$ cat src/rtl/c7bifu_pkg.sv
// -----------------------------------------------------------------------------
// c7bifu_pkg -- shared types and constants for the instruction fetch control
// unit (c7bifu_fcu) and its helpers.
//
// Contents:
//   fcu_state_e  : fetch FSM state encoding (IDLE, REQ, WAIT, HOLD, DROP)
//   NOP_INST     : instruction substituted into the low word of a beat whose
//                  redirect target pointed at the upper word
//   FETCH_BYTES  : bytes per fetch beat (one 64-bit memory read)
//   align8()     : clears the low three address bits (beat alignment)
// -----------------------------------------------------------------------------
package c7bifu_pkg;

    typedef enum logic [2:0] {
        IDLE = 3'd0,
        REQ  = 3'd1,
        WAIT = 3'd2,
        HOLD = 3'd3,
        DROP = 3'd4
    } fcu_state_e;

    localparam logic [31:0] NOP_INST    = 32'h0340_0000;
    localparam logic [31:0] FETCH_BYTES = 32'd8;

    // Beat-aligned form of a byte address.
    function automatic logic [31:0] align8(input logic [31:0] addr);
        return {addr[31:3], 3'b000};
    endfunction

endpackage

$ cat src/rtl/c7bifu_fcu_if.sv
// -----------------------------------------------------------------------------
// c7bifu_fcu_if -- bus bundle between the fetch control unit, the memory read
// port and the downstream instruction queue.
//
// Signals:
//   ifu_req / ifu_req_addr / ifu_req_ack : read request handshake (aligned addr)
//   mem_rvld / mem_rdata                 : 64-bit in-order read response
//   data / data_addr / data_vld          : delivered beat towards the queue
//   iq_full                              : queue back-pressure
//
// Modports:
//   master : the fetch control unit side (drives requests and beats)
//   slave  : the memory + instruction queue side
// -----------------------------------------------------------------------------
interface c7bifu_fcu_if;

    logic        ifu_req;
    logic [31:0] ifu_req_addr;
    logic        ifu_req_ack;
    logic        mem_rvld;
    logic [63:0] mem_rdata;
    logic [31:0] data_addr;
    logic [63:0] data;
    logic        data_vld;
    logic        iq_full;

    modport master (
        output ifu_req,
        output ifu_req_addr,
        input  ifu_req_ack,
        input  mem_rvld,
        input  mem_rdata,
        output data_addr,
        output data,
        output data_vld,
        input  iq_full
    );

    modport slave (
        input  ifu_req,
        input  ifu_req_addr,
        output ifu_req_ack,
        output mem_rvld,
        output mem_rdata,
        input  data_addr,
        input  data,
        input  data_vld,
        output iq_full
    );

endinterface

$ cat src/rtl/c7bifu_fcu_perf.sv
// -----------------------------------------------------------------------------
// c7bifu_fcu_perf -- free-running performance counters for the fetch unit.
//
// Ports:
//   clk, resetn     : clock, asynchronous active-low reset (only clear source)
//   beat_inc        : one beat transferred to the instruction queue this cycle
//   stall_inc       : beat held in HOLD because the queue is full this cycle
//   fcu_beat_cnt    : transferred-beat count, wraps at 2^32
//   fcu_stall_cnt   : back-pressure cycle count, wraps at 2^32
//
// Instantiated by c7bifu_fcu only when C7BIFU_FCU_PERF_EN is defined.
// -----------------------------------------------------------------------------
module c7bifu_fcu_perf (
    input  logic        clk,
    input  logic        resetn,
    input  logic        beat_inc,
    input  logic        stall_inc,
    output logic [31:0] fcu_beat_cnt,
    output logic [31:0] fcu_stall_cnt
);

    logic [31:0] beat_cnt_r;
    logic [31:0] stall_cnt_r;

    // Beat counter: counts every accepted beat, wraps naturally.
    always_ff @(posedge clk or negedge resetn) begin
        if (!resetn) begin
            beat_cnt_r <= 32'd0;
        end else if (beat_inc) begin
            beat_cnt_r <= beat_cnt_r + 32'd1;
        end else begin
            beat_cnt_r <= beat_cnt_r;
        end
    end

    // Stall counter: counts HOLD cycles spent waiting on a full queue.
    always_ff @(posedge clk or negedge resetn) begin
        if (!resetn) begin
            stall_cnt_r <= 32'd0;
        end else if (stall_inc) begin
            stall_cnt_r <= stall_cnt_r + 32'd1;
        end else begin
            stall_cnt_r <= stall_cnt_r;
        end
    end

    assign fcu_beat_cnt  = beat_cnt_r;
    assign fcu_stall_cnt = stall_cnt_r;

endmodule

$ cat src/rtl/c7bifu_fcu.sv
// -----------------------------------------------------------------------------
// c7bifu_fcu -- instruction fetch control unit.
//
// Issues one 8-byte aligned memory read at a time, captures the 64-bit
// response and presents it to the instruction queue, then advances to the
// next beat. A flush redirects fetch to a new PC and discards any response
// still in flight. When the redirect target is the upper word of a beat the
// lower word of that beat is replaced by NOP_INST so the queue never sees the
// instruction preceding the target.
//
// Parameters:
//   RESET_PC : first fetch address after reset
//
// Ports:
//   clk, resetn     : clock, asynchronous active-low reset
//   flush, flush_pc : single-cycle redirect strobe and target (bits [1:0] ignored)
//   bus             : c7bifu_fcu_if.master (request, response, beat, back-pressure)
//   fcu_beat_cnt    : transferred beats   (only with C7BIFU_FCU_PERF_EN)
//   fcu_stall_cnt   : full-queue HOLD cycles (only with C7BIFU_FCU_PERF_EN)
//
// Configuration macro: C7BIFU_FCU_PERF_EN enables the performance counters.
// -----------------------------------------------------------------------------
module c7bifu_fcu
    import c7bifu_pkg::*;
#(
    parameter logic [31:0] RESET_PC = 32'h1c00_0000
) (
    input  logic        clk,
    input  logic        resetn,
    input  logic        flush,
    input  logic [31:0] flush_pc,
`ifdef C7BIFU_FCU_PERF_EN
    output logic [31:0] fcu_beat_cnt,
    output logic [31:0] fcu_stall_cnt,
`endif
    c7bifu_fcu_if.master bus
);

    fcu_state_e  state_r;
    fcu_state_e  state_nxt_s;
    logic [31:0] fetch_pc_r;
    logic [31:0] fetch_pc_nxt_s;
    logic        nop_r;
    logic        nop_nxt_s;
    logic        ifu_req_r;
    logic [31:0] ifu_req_addr_r;
    logic        data_vld_r;
    logic [63:0] data_r;
    logic [31:0] data_addr_r;

    logic        ack_s;
    logic        transfer_s;
    logic        load_s;
    logic        stall_s;

    assign ack_s      = ifu_req_r && bus.ifu_req_ack;
    assign transfer_s = data_vld_r && !bus.iq_full;
    assign stall_s    = (state_r == HOLD) && bus.iq_full;

    // Next-state, next fetch PC, NOP flag and response-capture decision.
    always_comb begin
        state_nxt_s    = state_r;
        fetch_pc_nxt_s = fetch_pc_r;
        nop_nxt_s      = nop_r;
        load_s         = 1'b0;
        if (flush) begin
            // Redirect wins over everything; a response already owed by the
            // memory must be swallowed in DROP before a new request issues.
            fetch_pc_nxt_s = {flush_pc[31:2], 2'b00};
            nop_nxt_s      = flush_pc[2];
            case (state_r)
                IDLE:    state_nxt_s = REQ;
                REQ:     state_nxt_s = ack_s ? DROP : REQ;
                WAIT:    state_nxt_s = bus.mem_rvld ? REQ : DROP;
                HOLD:    state_nxt_s = REQ;
                DROP:    state_nxt_s = bus.mem_rvld ? REQ : DROP;
                default: state_nxt_s = IDLE;
            endcase
        end else begin
            case (state_r)
                IDLE: begin
                    state_nxt_s = REQ;
                end
                REQ: begin
                    if (ack_s) begin
                        state_nxt_s = WAIT;
                    end else begin
                        state_nxt_s = REQ;
                    end
                end
                WAIT: begin
                    if (bus.mem_rvld) begin
                        load_s      = 1'b1;
                        state_nxt_s = HOLD;
                    end else begin
                        state_nxt_s = WAIT;
                    end
                end
                HOLD: begin
                    if (transfer_s) begin
                        fetch_pc_nxt_s = align8(fetch_pc_r) + FETCH_BYTES;
                        nop_nxt_s      = 1'b0;
                        state_nxt_s    = REQ;
                    end else begin
                        state_nxt_s = HOLD;
                    end
                end
                DROP: begin
                    if (bus.mem_rvld) begin
                        state_nxt_s = REQ;
                    end else begin
                        state_nxt_s = DROP;
                    end
                end
                default: begin
                    state_nxt_s = IDLE;
                end
            endcase
        end
    end

    // FSM state, fetch PC and NOP-substitution flag.
    always_ff @(posedge clk or negedge resetn) begin
        if (!resetn) begin
            state_r    <= IDLE;
            fetch_pc_r <= RESET_PC;
            nop_r      <= 1'b0;
        end else begin
            state_r    <= state_nxt_s;
            fetch_pc_r <= fetch_pc_nxt_s;
            nop_r      <= nop_nxt_s;
        end
    end

    // Request outputs, registered from the next state so they line up with REQ.
    always_ff @(posedge clk or negedge resetn) begin
        if (!resetn) begin
            ifu_req_r      <= 1'b0;
            ifu_req_addr_r <= 32'd0;
        end else if (state_nxt_s == REQ) begin
            ifu_req_r      <= 1'b1;
            ifu_req_addr_r <= align8(fetch_pc_nxt_s);
        end else begin
            ifu_req_r      <= 1'b0;
            ifu_req_addr_r <= ifu_req_addr_r;
        end
    end

    // Beat valid: high exactly while the FSM sits in HOLD.
    always_ff @(posedge clk or negedge resetn) begin
        if (!resetn) begin
            data_vld_r <= 1'b0;
        end else begin
            data_vld_r <= (state_nxt_s == HOLD);
        end
    end

    // Beat capture; the low word is swapped for a NOP when fetch was
    // redirected into the upper word of this beat.
    always_ff @(posedge clk or negedge resetn) begin
        if (!resetn) begin
            data_r      <= 64'd0;
            data_addr_r <= 32'd0;
        end else if (load_s) begin
            data_r      <= {bus.mem_rdata[63:32], (nop_r ? NOP_INST : bus.mem_rdata[31:0])};
            data_addr_r <= align8(fetch_pc_r);
        end else begin
            data_r      <= data_r;
            data_addr_r <= data_addr_r;
        end
    end

    assign bus.ifu_req      = ifu_req_r;
    assign bus.ifu_req_addr = ifu_req_addr_r;
    assign bus.data_vld     = data_vld_r;
    assign bus.data         = data_r;
    assign bus.data_addr    = data_addr_r;

`ifdef C7BIFU_FCU_PERF_EN
    c7bifu_fcu_perf u_perf (
        .clk           (clk),
        .resetn        (resetn),
        .beat_inc      (transfer_s),
        .stall_inc     (stall_s),
        .fcu_beat_cnt  (fcu_beat_cnt),
        .fcu_stall_cnt (fcu_stall_cnt)
    );
`else
    logic unused_perf_s;
    assign unused_perf_s = stall_s;
`endif

endmodule

$ cat src/flat_wrapper.sv
// flat-port wrapper written by rule: the top's interface ports become plain ports
module c7bifu_fcu_flat import c7bifu_pkg::*;
#(
    parameter logic [31:0] RESET_PC = 32'h1c00_0000
)
  (clk, resetn, flush, flush_pc, bus_ifu_req, bus_ifu_req_addr, bus_ifu_req_ack, bus_mem_rvld, bus_mem_rdata, bus_data_addr, bus_data, bus_data_vld, bus_iq_full);
  c7bifu_fcu_if bus_i ();
  input  logic clk;
  input  logic resetn;
  input  logic flush;
  input  logic [31:0] flush_pc;
  output wire logic [$bits(bus_i.ifu_req)-1:0] bus_ifu_req;
  output wire logic [$bits(bus_i.ifu_req_addr)-1:0] bus_ifu_req_addr;
  input wire logic [$bits(bus_i.ifu_req_ack)-1:0] bus_ifu_req_ack;
  input wire logic [$bits(bus_i.mem_rvld)-1:0] bus_mem_rvld;
  input wire logic [$bits(bus_i.mem_rdata)-1:0] bus_mem_rdata;
  output wire logic [$bits(bus_i.data_addr)-1:0] bus_data_addr;
  output wire logic [$bits(bus_i.data)-1:0] bus_data;
  output wire logic [$bits(bus_i.data_vld)-1:0] bus_data_vld;
  input wire logic [$bits(bus_i.iq_full)-1:0] bus_iq_full;
  assign bus_ifu_req = bus_i.ifu_req;
  assign bus_ifu_req_addr = bus_i.ifu_req_addr;
  assign bus_i.ifu_req_ack = bus_ifu_req_ack;
  assign bus_i.mem_rvld = bus_mem_rvld;
  assign bus_i.mem_rdata = bus_mem_rdata;
  assign bus_data_addr = bus_i.data_addr;
  assign bus_data = bus_i.data;
  assign bus_data_vld = bus_i.data_vld;
  assign bus_i.iq_full = bus_iq_full;
  c7bifu_fcu #(.RESET_PC(RESET_PC)) u_core (.clk(clk), .resetn(resetn), .flush(flush), .flush_pc(flush_pc), .bus(bus_i));
endmodule
$ cat config.mk
export PLATFORM = asap7
export DESIGN_NAME = c7bifu_fcu_flat
export DESIGN_NICKNAME = d
export VERILOG_FILES = /design/src/rtl/c7bifu_pkg.sv /design/src/rtl/c7bifu_fcu_if.sv /design/src/rtl/c7bifu_fcu_perf.sv /design/src/rtl/c7bifu_fcu.sv /design/src/flat_wrapper.sv
export SDC_FILE = /design/constraint.sdc
export NUM_CORES = 1
export LEC_CHECK = 0
export ABC_AREA = 1
export BUFFER_PORTS_ARGS = -buffer_cell BUFx2_ASAP7_75t_R
export CAP_MARGIN = 0
export CORE_ASPECT_RATIO = 0.6
export CORE_UTILIZATION = 55
export CORNER = BC
export CTS_CLUSTER_DIAMETER = 50
export DETAILED_ROUTE_END_ITERATION = 10
export GPL_ROUTABILITY_DRIVEN = 0
export PLACE_DENSITY = 0.93
export SYNTH_ARGS = -nofsm -noshare
export SYNTH_HDL_FRONTEND = slang
export SYNTH_SLANG_ARGS = --single-unit
$ cat constraint.sdc
# times in ps, capacitances in fF
create_clock -name clk -period 280 [get_ports clk]
set_clock_uncertainty 10 [all_clocks]
set_input_delay 56 -clock clk [delete_from_list [all_inputs] [get_ports clk]]
set_output_delay 56 -clock clk [all_outputs]
set_load 2 [all_outputs]
# Word level (Yosys, flattened, before mapping)
# Cells that the tools add are included.
[word_totals] mem_count=0 mem_bits_ro=0 out_inout_bits=130 ff_bits=157 input_bits=102 ram_bits=0 latch_bits=0
[classes] n_eq_ne=6 div_mod_pow=0 mul=0 n_reduce_logical=9 order_cmp=0 addsub=1 n_shift=0 bitwise_logic=0 mux=19
[ops] op="two-way mux 32 bit" n=4
[ops] op="adder 32 x 4 -> 32 bit, second input constant" n=1
[ops] op="one-hot mux 3 bit (5 select lines)" n=1
[ops] op="== test 3 x 2 -> 1 bit, second input constant" n=3
[ops] op="two-way mux 3 bit" n=3
[ops] op="one-hot mux 3 bit (3 select lines)" n=1
[ops] op="two-way mux 1 bit" n=8
[ops] op="== test 3 x 1 -> 1 bit, second input constant" n=2
[ops] op="two-way mux 2 bit" n=2
[ops] op="nonzero test 2 bit" n=2
[ops] op="OR reduction 2 bit" n=2
[ops] op="== test 3 bit, second input constant" n=1
[ops] op="logical NOT 3 bit" n=1
[ops] op="logical AND 1 bit" n=2
[ops] op="AND reduction 2 bit" n=1
[ops] op="logical NOT 1 bit" n=1

# Logic depth before layout (Yosys ltp)
# Gate-level depths: netlist (run 1).
[depth] word_depth=7 depth_mapped=11 mapped_depth_nobuf=11

# Least setup slack after synthesis (run 1)
# Ideal clock, no wire load.
[synth_timing] path_kind="register to register" startpoint="register u_core.fetch_pc_r[5]" endpoint="register u_core.ifu_req_addr_r[17] (netlist: u_core.bus.ifu_req_addr[17])" t_arrival_ps=202.9 path_stages_with_launch=9 path_slack_ps=52.0 period_less_slack_ps=228.0 setup_time_ps=15.1 path_cell_list="DFFASRHQNx1 NOR2x2 NAND2x2 NOR2x2 NAND2x2 NOR2x2 XOR2x2 OA21x2 OAI21x1"
[synth_between] elab_chain_cells=4
[synth_rtl] element="start, declared" line="c7bifu_fcu.sv:41" source="logic [31:0] fetch_pc_r;"
[synth_rtl] element="start signal, assigned" line="c7bifu_fcu.sv:130" source="fetch_pc_r <= fetch_pc_nxt_s;"
[synth_rtl] element="adder 32 x 4 -> 32 bit" line="c7bifu_fcu.sv:101" source="fetch_pc_nxt_s = align8(fetch_pc_r) + FETCH_BYTES;"
[synth_rtl] element="two-way mux 32 bit" line="c7bifu_fcu.sv:100" source="if (transfer_s) begin"
[synth_rtl] element="two-way mux 32 bit" line="c7bifu_fcu.sv:80" source="case (state_r)"
[synth_rtl] element="two-way mux 32 bit" line="c7bifu_fcu.sv:66" source="if (flush) begin"
[synth_rtl] element="end signal, assigned" line="c7bifu_fcu.sv:142" source="ifu_req_addr_r <= align8(fetch_pc_nxt_s);"
[synth_rtl] element="end signal, assigned" line="c7bifu_fcu.sv:145" source="ifu_req_addr_r <= ifu_req_addr_r;"
[synth_rtl] element="end, declared" line="c7bifu_fcu.sv:46" source="logic [31:0] ifu_req_addr_r;"
# Every way passes these cells. The select of a mux whose other input is x is not followed.
# A chain may end at the register's enable or synchronous reset.

# Final worst setup path (run 1)
[layout_timing] startpoint="register u_core.state_r[0]" endpoint="register u_core.ifu_req_addr_r[29] (netlist: u_core.bus.ifu_req_addr[29])"
[layout_between] elab_chain_cells=5 word_cells_on_any_way=13 cone_classes="eq/ne: 5; mux: 5; reduce/logical: 3"
[layout_rtl] element="start, declared" line="c7bifu_fcu.sv:39" source="fcu_state_e state_r;"
[layout_rtl] element="start signal, assigned" line="c7bifu_fcu.sv:129" source="state_r <= state_nxt_s;"
[layout_rtl] element="== test 3 x 2 -> 1 bit, or another cell as far along"
[layout_rtl] element="OR reduction 2 bit (no line)"
[layout_rtl] element="one-hot mux 3 bit (3 select lines)" line="c7bifu_fcu.sv:71" source="case (state_r)"
[layout_rtl] element="two-way mux 3 bit" line="c7bifu_fcu.sv:66"
[layout_rtl] element="== test 3 x 1 -> 1 bit" line="c7bifu_fcu.sv:140" source="end else if (state_nxt_s == REQ) begin"
# Several ways; a longest one is shown, not always the timed one. The select of a mux whose other input is x is not followed.

==> results of run 1 <==
==> Yosys cell counts, drive strengths merged, types with 2 or more instances <==
cell,count
AND2,28
AND3,36
AND4,6
AO21,98
AOI21,14
AOI22,8
BUF,43
DFFASRHQN,157
INV,199
NAND2,65
NAND3,11
NOR2,99
NOR3,5
OA21,24
OA22,2
OAI21,33
OR2,2
XOR2,10
==> final cells by class <==
type                       instances  area share [%]
tap                               82            1.60
tie                              163            4.77
multi-input combinational        443            29.7
inverter                         199            5.94
sequential                       157            39.8
timing repair buffer             288            14.9
clock inverter                    11           0.683
clock buffer                      21            2.62
==> how the worst min path moves through the flow <==
stage	from	to	slack, ps
2_1_floorplan	resetn	u_core.fetch_pc_r[26]	20
3_3_place_gp	u_core.bus.ifu_req_addr[28]	u_core.bus.ifu_req_addr[28]	36
3_5_place_dp	u_core.bus.ifu_req_addr[28]	u_core.bus.ifu_req_addr[28]	36
4_1_cts	bus_mem_rdata[0]	u_core.bus.data[0]	3
5_1_grt	bus_mem_rdata[0]	u_core.bus.data[0]	0.4
6_report	resetn	u_core.bus.data[54]	1
==> through the flow <==
step / hold slack, ps / power [µW] / std cells
6_report: 1.03 / 4000 / 1364
5_1_grt: 0.420 / 4130 / 1364
4_1_cts: 2.70 / 4010 / 1364
3_5_place_dp: 36.0 / 3240 / 1287
3_3_place_gp: 36.2 / 3200 / 1287
2_1_floorplan: 20.2 / 2690 / 1005
==> cells by family (layout without fill, tap and decap cells) <==
family	after synthesis	count (layout)	share of synthesized area [%]
and+or+nand+nor	252	252	21.0
buffers and inverters	242	519	10.8
AOI/OAI and AO/OA	181	181	15.6
DFF	157	157	51.1
xor gates and xnor gates	10	10	1.38
other	2	163	0.0751
==> worst max-delay path: cells and delay by family, from the launching register on <==
kind             cells  cell delay (ps)
flip-flops           1               60
AND/OR/NAND/NOR      7              130
AO/OA/AOI/OAI        3               34
==> flip-flops by register name, indices dropped and copies added, names as in the netlist <==
signal,flops
u_core.bus.data,64
u_core.bus.data_addr,29
u_core.bus.data_vld,1
u_core.bus.ifu_req,1
u_core.bus.ifu_req_addr,29
u_core.fetch_pc_r,29
u_core.nop_r,1
u_core.state_r,3
==> routing by layer <==
layer  up-vias  track usage [%]
M1        3242                -
M2        4631             29.2
M3         747             21.6
M4         140             4.43
M5           2             3.61
M6           0                0
M7           -                0
==> power by group <==
group | total [µW] | internal, µW | switching (µW)
clock network | 765 | 412 | 352
logic | 1710 | 791 | 922
registers | 1530 | 1310 | 214
total | 4000 | 2520 | 1490
==> run summary, run 1 <==
most common cell after layout, fill and taps aside: BUFx2
Area Overhead vs Synth: 28.3%
Synth async-reset ratio: 100%
area occupied by registers: 59.5 µm²
Final period util: 92.0%
full die area: 276 µm²
port bufs: 223
P_leak: 0.0722 µW
dominant synthesized flop cell: DFFASRHQNx1
crit-path max FO: 8
clk sinks: 157
share of layout cells above drive strength 1: 32.4%
largest net degree at the start of global routing: 65
Pins Over Slew Limit: 0
# fillers: 1011
height of the die: 13.3 µm
crit path kind: flip-flop to flip-flop
I/O pin cnt: 232
Initial Util: 56.2%
number of global-route vias before repair: 8158
crit path from: u_core.state_r[0]
slew at the pin closest to its max-slew limit: 105 ps
H-tree Lvls: 4
detailed-route wire length per cell: 1.97 µm
crit path launch type: flip-flop
pre-CTS setup slack: 22.9 ps
routed length on M3: 1200 µm
NumNets Final: 1371
hold_buf cts: 45
final worst slack: 22.5 ps
required time of the critical path: 317 ps
cts repair resizes: 0
most frequent cells in the layout: BUFx2, INVx1, DFFASRHQNx1, TIEHIx1, AO21x1
worst skew pair latency: 64 ps
Worst Setup EP: u_core.bus.ifu_req_addr[29]
M2 WL: 959 µm
Final min period: 258 ps
DRC viols: 0
Syn Area/Cell: 0.138 µm²
Rel. slew slack: 67.3%
GRT Overall Usage: 11.8%
peak supply drop: 11500 µV
CTS root buf: BUFx4
Synth warnings: 1
worst min-delay path category: primary input to asynchronous set/reset pin
sequential element share of the synthesized area: 51.1%
cell count after synthesis: 844
postcts setup bufs: 0
internal reg-to-reg setup slack: 22 ps
maximum clock frequency: 3880 MHz
Via-to-Cell Ratio: 6.42
Cell Area, Placed: 141 µm²
Max-Cap Viols: 0
num rows: 41
ANT cells: 0
grt total ovfl: 0
M4 Wirelength: 400 µm
clock tree from TritonCTS: done
final hold violations: 0
endpoints failing setup: 0
core area: 207 µm²
mapped cell area: 116 µm²
FF+latch count, synth: 157
nature of the critical path endpoint: flip-flop
clock-pin slew on the worst setup and hold paths: 13 ps
Die X: 20.8 µm
setup TNS: 0 ps
critical path's largest stage delay: 60 ps
TritonRoute pass-1 iters: 4
DP Wirelength: 2050 µm
First DRT Iteration DRCs: 240
Vias: 8762
run status: finished clean
post-synthesis cell type count: 34
global-route wire length before repair: 4140 µm
RSZ-0062 raised after global routing: no
Worst R2R Path Depth: 10
Multi-input gate area: 44.4 µm²
Yosys top cell area share: 51.1%
crit path cell chain: NOR2x2, NAND2x2, NOR2x2, NAND2x2, NOR2x2, NAND2x2, OAI21x1, NAND2x1, AOI21x1, OAI21x1
Antenna Nets Post-Route: 0
total routed wirelength: 2680 µm
post-route cell area: 149 µm²
Final Util: 72.0%
PD cells: 26800 nW/µm²
Worst EP arrival: 295 ps
dominant cell type by area after synthesis: DFFASRHQNx1
CP max-delay cell: DFFASRHQNx1
top cells by area, synth: DFFASRHQNx1, AO21x1, INVx1
worst reg2reg startpoint: u_core.state_r[0]
RR Endpoint: u_core.bus.ifu_req_addr[29]
CTS Buffer Depth: 2
total CTS buffers: 17
Power figures use the tool's default switching activity.
==> run 2, diff against run 1 <==
- ABC_AREA: 1 -> default
- PLACE_DENSITY: 0.93 -> 0.83
==> run 2 against run 1 <==
Compared with the run above:
- sequential share of layout area is 0.49 points higher
- critical path depth decreased by 4
- setup slack got worse by 1.8 ps
- synthesized cell count is 5.6% lower
- via count rose by 4.0%
- synthesized area rose by 0.26%
- fmax down 0.71%
- critical endpoint is now u_core.bus.ifu_req_addr[24]
- routed wire length is 5.7% higher
- core utilization down 0.88 points
- register-to-register slack lost 2 ps
- clock-buffer cell count grew 1
==> run summary, run 2 <==
largest net degree at the start of global routing: 57 (was 65)
required time of the critical path: 322 ps (was 317 ps)
sequential element share of the synthesized area: 51.0% (was 51.1%)
Worst EP arrival: 301 ps (was 295 ps)
number of global-route vias before repair: 8035 (was 8158)
Max-Cap Viols: 0 (unchanged)
Pwr Total: 3690 µW (was 4000 µW)
worst skew pair latency: 63 ps (was 64 ps)
RSZ-0062 raised after global routing: no (unchanged)
final hold violations: 0 (unchanged)
Yosys top cell area share: 51.0% (was 51.1%)
M2 WL: 993 µm (was 959 µm)
setup TNS: 0 ps (unchanged)
most common cell after layout, fill and taps aside: BUFx2 (unchanged)
I/O pin cnt: 232 (unchanged)
Crit path max-delay family: simple AND/OR/NAND/NOR gates (unchanged)
CP max-delay cell: AND4x1 (was DFFASRHQNx1)
num rows: 41 (unchanged)
CTS Buffer Depth: 2 (unchanged)
final worst slack: 20.6 ps (was 22.5 ps)
Area Overhead vs Synth: 26.4% (was 28.3%)
share of layout cells above drive strength 1: 37.9% (was 32.4%)
critical path's largest stage delay: 53 ps (was 60 ps)
Min Hold Slack: 3.71 ps (was 1.03 ps)
crit path kind: flip-flop to flip-flop (unchanged)
PD cells: 25000 nW/µm² (was 26800 nW/µm²)
worst min-delay path category: primary input to flip-flop (was primary input to asynchronous set/reset pin)
nature of the critical path endpoint: flip-flop (unchanged)
routed length on M3: 1220 µm (was 1200 µm)
detailed-route wire length per cell: 2.21 µm (was 1.97 µm)
core area: 207 µm² (unchanged)
Final min period: 259 ps (was 258 ps)
dominant synthesized flop cell: DFFASRHQNx1 (unchanged)
endpoints failing setup: 0 (unchanged)
peak supply drop: 9130 µV (was 11500 µV)
Final period util: 92.6% (was 92.0%)
DP Wirelength: 2150 µm (was 2050 µm)
GRT Overall Usage: 12.4% (was 11.8%)
Via-to-Cell Ratio: 7.11 (was 6.42)
Initial Util: 56.3% (was 56.2%)
Antenna Nets Post-Route: 0 (unchanged)
crit path launch type: flip-flop (unchanged)
P_leak: 0.0711 µW (was 0.0722 µW)
number of flip-flops in the largest register: 64 (unchanged)
Synth async-reset ratio: 100% (unchanged)
NumNets Final: 1289 (was 1371)
clock-pin slew on the worst setup and hold paths: 13 ps (about the same)
Pins Over Slew Limit: 0 (unchanged)
most frequent cells in the layout: BUFx2, DFFASRHQNx1, TIEHIx1 (was BUFx2, INVx1, DFFASRHQNx1, TIEHIx1, AO21x1)
crit path cell chain: INVx2, OR3x1, OA22x2, BUFx3, AND4x1, AOI211x1 (was NOR2x2, NAND2x2, NOR2x2, NAND2x2, NOR2x2, NAND2x2, OAI21x1, NAND2x1, AOI21x1, OAI21x1)
TritonRoute pass-1 iters: 4 (unchanged)
DRC viols: 0 (unchanged)
clock tree from TritonCTS: done (unchanged)
FF+latch count, synth: 157 (unchanged)
crit-path max FO: 12 (was 8)
Vias: 9110 (was 8762)
Rel. slew slack: 57.2% (was 67.3%)
total CTS buffers: 17 (unchanged)
slew at the pin closest to its max-slew limit: 137 ps (was 105 ps)
maximum clock frequency: 3860 MHz (was 3880 MHz)
clk sinks: 157 (unchanged)
postcts setup bufs: 0 (unchanged)
ANT cells: 0 (unchanged)
Synth warnings: 1 (unchanged)
Die X: 20.8 µm (about the same)
pre-CTS setup slack: 27.3 ps (was 22.9 ps)
CTS root buf: BUFx4 (unchanged)
cell count after synthesis: 797 (was 844)
WP buf/inv: 2 (was 0)
Syn Area/Cell: 0.147 µm² (was 0.138 µm²)
full die area: 277 µm² (was 276 µm²)
mapped cell area: 117 µm² (was 116 µm²)
most common cell in the netlist: DFFASRHQNx1 (was INVx1)
H-tree Lvls: 4 (unchanged)
height of the die: 13.3 µm (about the same)
top post-synthesis cells by count: DFFASRHQNx1, INVx1, AO21x1 (was INVx1, DFFASRHQNx1, AO21x1)
First DRT Iteration DRCs: 264 (was 240)
dominant cell type by area after synthesis: DFFASRHQNx1 (unchanged)
grt total ovfl: 0 (unchanged)
post-synthesis cell type count: 43 (was 34)
run status: finished clean (unchanged)
top cells by area, synth: DFFASRHQNx1, INVx1, AO21x1 (was DFFASRHQNx1, AO21x1, INVx1)
port bufs: 223 (unchanged)
total routed wirelength: 2840 µm (was 2680 µm)
M4 Wirelength: 488 µm (was 400 µm)
global-route wire length before repair: 4320 µm (was 4140 µm)
-- run 2: layout make-up --
type	count	area, µm²
Clock inverter	10	1.11
Tie cell	163	7.13
Tap cell	82	2.39
Timing Repair Buffer	276	21.2
Fill cell	1054	59.8
Sequential cell	157	59.5
Multi-Input combinational cell	422	45.3
Inverter	150	6.63
Clock buffer	22	4.42
-- run 2: path summary, 6_finish.rpt --
kind / depth (start not counted) / to / slack [ps] / start
worst max-delay path: 6 / u_core.bus.ifu_req_addr[24] / 21 / u_core.state_r[2]
worst min-delay path: 2 / u_core.fetch_pc_r[22] / 4 / flush_pc[22]
worst max register to register: 6 / u_core.bus.ifu_req_addr[24] / 21 / u_core.state_r[2]
worst min register to register: 1 / u_core.bus.ifu_req_addr[17] / 29 / u_core.bus.ifu_req_addr[17]
max in group asynchronous: 4 / u_core.state_r[1] / 159 / resetn
min in group asynchronous: 3 / u_core.bus.data[7] / 6 / resetn
-- run 2: layer usage --
metal	vias to the layer above	track usage (%)
M1	3241	-
M2	4786	31.7
M3	902	21.6
M4	177	4.82
M5	2	3.76
M6	2	0
M7	-	0
-- run 2: through the flow --
step	cells	instance area, µm²	utilization (%)
final	1282	148	71.2
after CTS	1280	147	71.1
after global routing	1282	148	71.2
after floorplan	958	124	-
after global placement	1228	140	67.7
after detailed placement	1228	140	67.7
-- run 2: worst register-to-register path: stages (launching register included) --
cell and delay (ps):
DFFASRHQNx1 46, INVx2 21, OR3x1 32, OA22x2 29, BUFx3 24, AND4x1 54, AOI211x1 31
-- run 2: power by group --
group / switching (µW) / total (µW) / leakage, µW / internal [µW]
combinational: 833 / 1560 / 0.0486 / 722
clock: 350 / 813 / 0.00488 / 463
sequential: 138 / 1320 / 0.0177 / 1180
total: 1320 / 3690 / 0.0711 / 2370
-- run 2: kinds of logic (layout without fill, tap and decap cells) --
logic type / after synthesis / count (layout) / synth area share (%)
AOI/OAI and AO/OA: 182 / 182 / 18.9
xor gates and xnor gates: 12 / 12 / 1.65
buffers and inverters: 216 / 458 / 10.3
DFF: 157 / 157 / 51.0
other: 2 / 163 / 0.0749
and+or+nand+nor: 228 / 228 / 18.2
-- run 2: timing repair --
item / 4_1_cts / 5_1_grt
hold buffers: 20 / 2
endpoints found under the hold margin: 46 / 2
gates resized for setup: 0 / 0
==> run 3, diff against run 2 <==
- RECOVER_POWER: default -> 50
==> run 3 against run 2 <==
Compared with the run above:
- flip-flop and latch count unchanged
- setup slack gained 0.26 ps
- clock power about the same
- fmax is essentially flat
- sequential power about the same
- register-to-register slack barely moved
- critical endpoint unchanged
==> run summary, run 3 (synthesis gave the netlist of run 2 again) <==
DP Wirelength: 2150 µm (unchanged)
ANT cells: 0 (unchanged)
crit path launch type: flip-flop (unchanged)
height of the die: 13.3 µm (unchanged)
cts repair resizes: 0 (unchanged)
maximum clock frequency: 3860 MHz (about the same)
Pins Over Slew Limit: 0 (unchanged)
most frequent cells in the layout: BUFx2, DFFASRHQNx1, TIEHIx1 (unchanged)
CTS root buf: BUFx4 (unchanged)
Initial Util: 56.3% (unchanged)
largest net degree at the start of global routing: 57 (unchanged)
WP buf/inv: 2 (unchanged)
Die X: 20.8 µm (unchanged)
share of layout cells above drive strength 1: 37.8% (was 37.9%)
final hold violations: 0 (unchanged)
crit path kind: flip-flop to flip-flop (unchanged)
Final Util: 71.0% (was 71.2%)
area occupied by registers: 59.5 µm² (unchanged)
Max-Cap Viols: 0 (unchanged)
# fillers: 1060 (was 1054)
CP max-delay cell: AND4x1 (unchanged)
I/O pin cnt: 232 (unchanged)
clk sinks: 157 (unchanged)
clock tree from TritonCTS: done (unchanged)
total routed wirelength: 2840 µm (about the same)
grt total ovfl: 0 (unchanged)
TritonRoute pass-1 iters: 4 (unchanged)
Min Hold Slack: 3.92 ps (was 3.71 ps)
worst skew pair latency: 63 ps (about the same)
Cell Area, Placed: 140 µm² (unchanged)
Final period util: 92.5% (was 92.6%)
First DRT Iteration DRCs: 266 (was 264)
port bufs: 223 (unchanged)
Antenna Nets Post-Route: 0 (unchanged)
RSZ-0062 raised after global routing: no (unchanged)
nature of the critical path endpoint: flip-flop (unchanged)
GRT Overall Usage: 12.4% (unchanged)
H-tree Lvls: 4 (unchanged)
crit path cell chain: INVx2, OR3x1, OA22x2, BUFx3, AND4x1, AOI211x1 (unchanged)
global-route wire length before repair: 4320 µm (unchanged)
Multi-input gate area: 45.2 µm² (was 45.3 µm²)
worst min-delay path category: primary input to flip-flop (unchanged)
DRC viols: 0 (unchanged)
required time of the critical path: 322 ps (about the same)
run status: finished clean (unchanged)
peak supply drop: 9130 µV (about the same)
crit-path max FO: 12 (unchanged)
critical path's largest stage delay: 53 ps (about the same)
Rel. slew slack: 42.4% (was 57.2%)
core area: 207 µm² (unchanged)
setup TNS: 0 ps (unchanged)
clock-pin slew on the worst setup and hold paths: 14 ps (was 13 ps)
postcts setup bufs: 0 (unchanged)
most common cell after layout, fill and taps aside: BUFx2 (unchanged)
CTS Buffer Depth: 2 (unchanged)
P_leak: 0.0707 µW (was 0.0711 µW)
number of global-route vias before repair: 8035 (unchanged)
endpoints failing setup: 0 (unchanged)
Worst EP arrival: 301 ps (about the same)
Via-to-Cell Ratio: 7.11 (about the same)
number of flip-flops in the largest register: 64 (unchanged)
Final min period: 259 ps (about the same)
post-route cell area: 147 µm² (was 148 µm²)
full die area: 277 µm² (unchanged)
Area Overhead vs Synth: 26.1% (was 26.4%)
total CTS buffers: 17 (unchanged)
Vias: 9121 (was 9110)
slew at the pin closest to its max-slew limit: 184 ps (was 137 ps)
num rows: 41 (unchanged)
detailed-route wire length per cell: 2.21 µm (about the same)
NumNets Final: 1289 (unchanged)
Crit path max-delay family: simple AND/OR/NAND/NOR gates (unchanged)
PD cells: 25000 nW/µm² (about the same)
run 3: cell count changes in the layout (fill, tap and decap cells not counted):
cell | previous run | this run
BUFx2 | 244 | 252
BUFx3 | 22 | 17
BUFx6f | 10 | 7
OR3x1 | 33 | 34
OR3x2 | 1 | 0
run 3: layout make-up:
class	count	area share, %
clock inverters	10	0.752
inverters	150	4.50
repair buffers	276	14.2
well taps	82	1.62
clock buffers	22	3.00
multi-input cells	422	30.7
tie cells	163	4.84
flip-flops and latches	157	40.4
run 3: worst paths after layout:
kind,startpoint,endpoint,slack [ps],cells past startpoint
worst max-delay path,u_core.state_r[2],u_core.bus.ifu_req_addr[24],21,6
worst max register to register,u_core.state_r[2],u_core.bus.ifu_req_addr[24],21,6
worst min-delay path,flush_pc[18],u_core.fetch_pc_r[18],4,3
worst min register to register,u_core.bus.ifu_req_addr[17],u_core.bus.ifu_req_addr[17],29,1
min in group asynchronous,resetn,u_core.bus.data[7],15,3
max in group asynchronous,resetn,u_core.fetch_pc_r[9],102,4
run 3: worst register-to-register path, delay by kind of cell, from the launching register on:
family / cells / stage delay, ps
buffers and inverters: 2 / 45
DFF: 1 / 46
AOI/OAI and AO/OA: 2 / 61
and+or+nand+nor: 2 / 86
run 3: metrics by stage:
stage	std cells	setup WS (ps)	power, µW
6_report	1282	20.9	3680
5_1_grt	1282	16.9	3790
4_1_cts	1280	26.1	3690
3_5_place_dp	1228	27.3	2880
3_3_place_gp	1228	28.8	2860
2_1_floorplan	958	37.8	2400
run 3: power by group:
group	switching (µW)	internal (µW)	leakage, µW
Combinational	832	716	0.0481
Sequential	138	1180	0.0177
Clock	350	463	0.00488
run 3: routing by layer:
layer	wire length, µm	track usage [%]	vias up
M5	134	3.76	2
M3	1220	21.6	918
M2	992	31.7	4781
M7	0	0	-
M6	0	0	2
M1	-	-	3241
M4	491	4.82	177
run 3: what timing repair did:
item / CTS / global route
hold buffers: 20 / 2
hold endpoints to repair: 46 / 2
endpoints found under the setup margin: 0 / 0
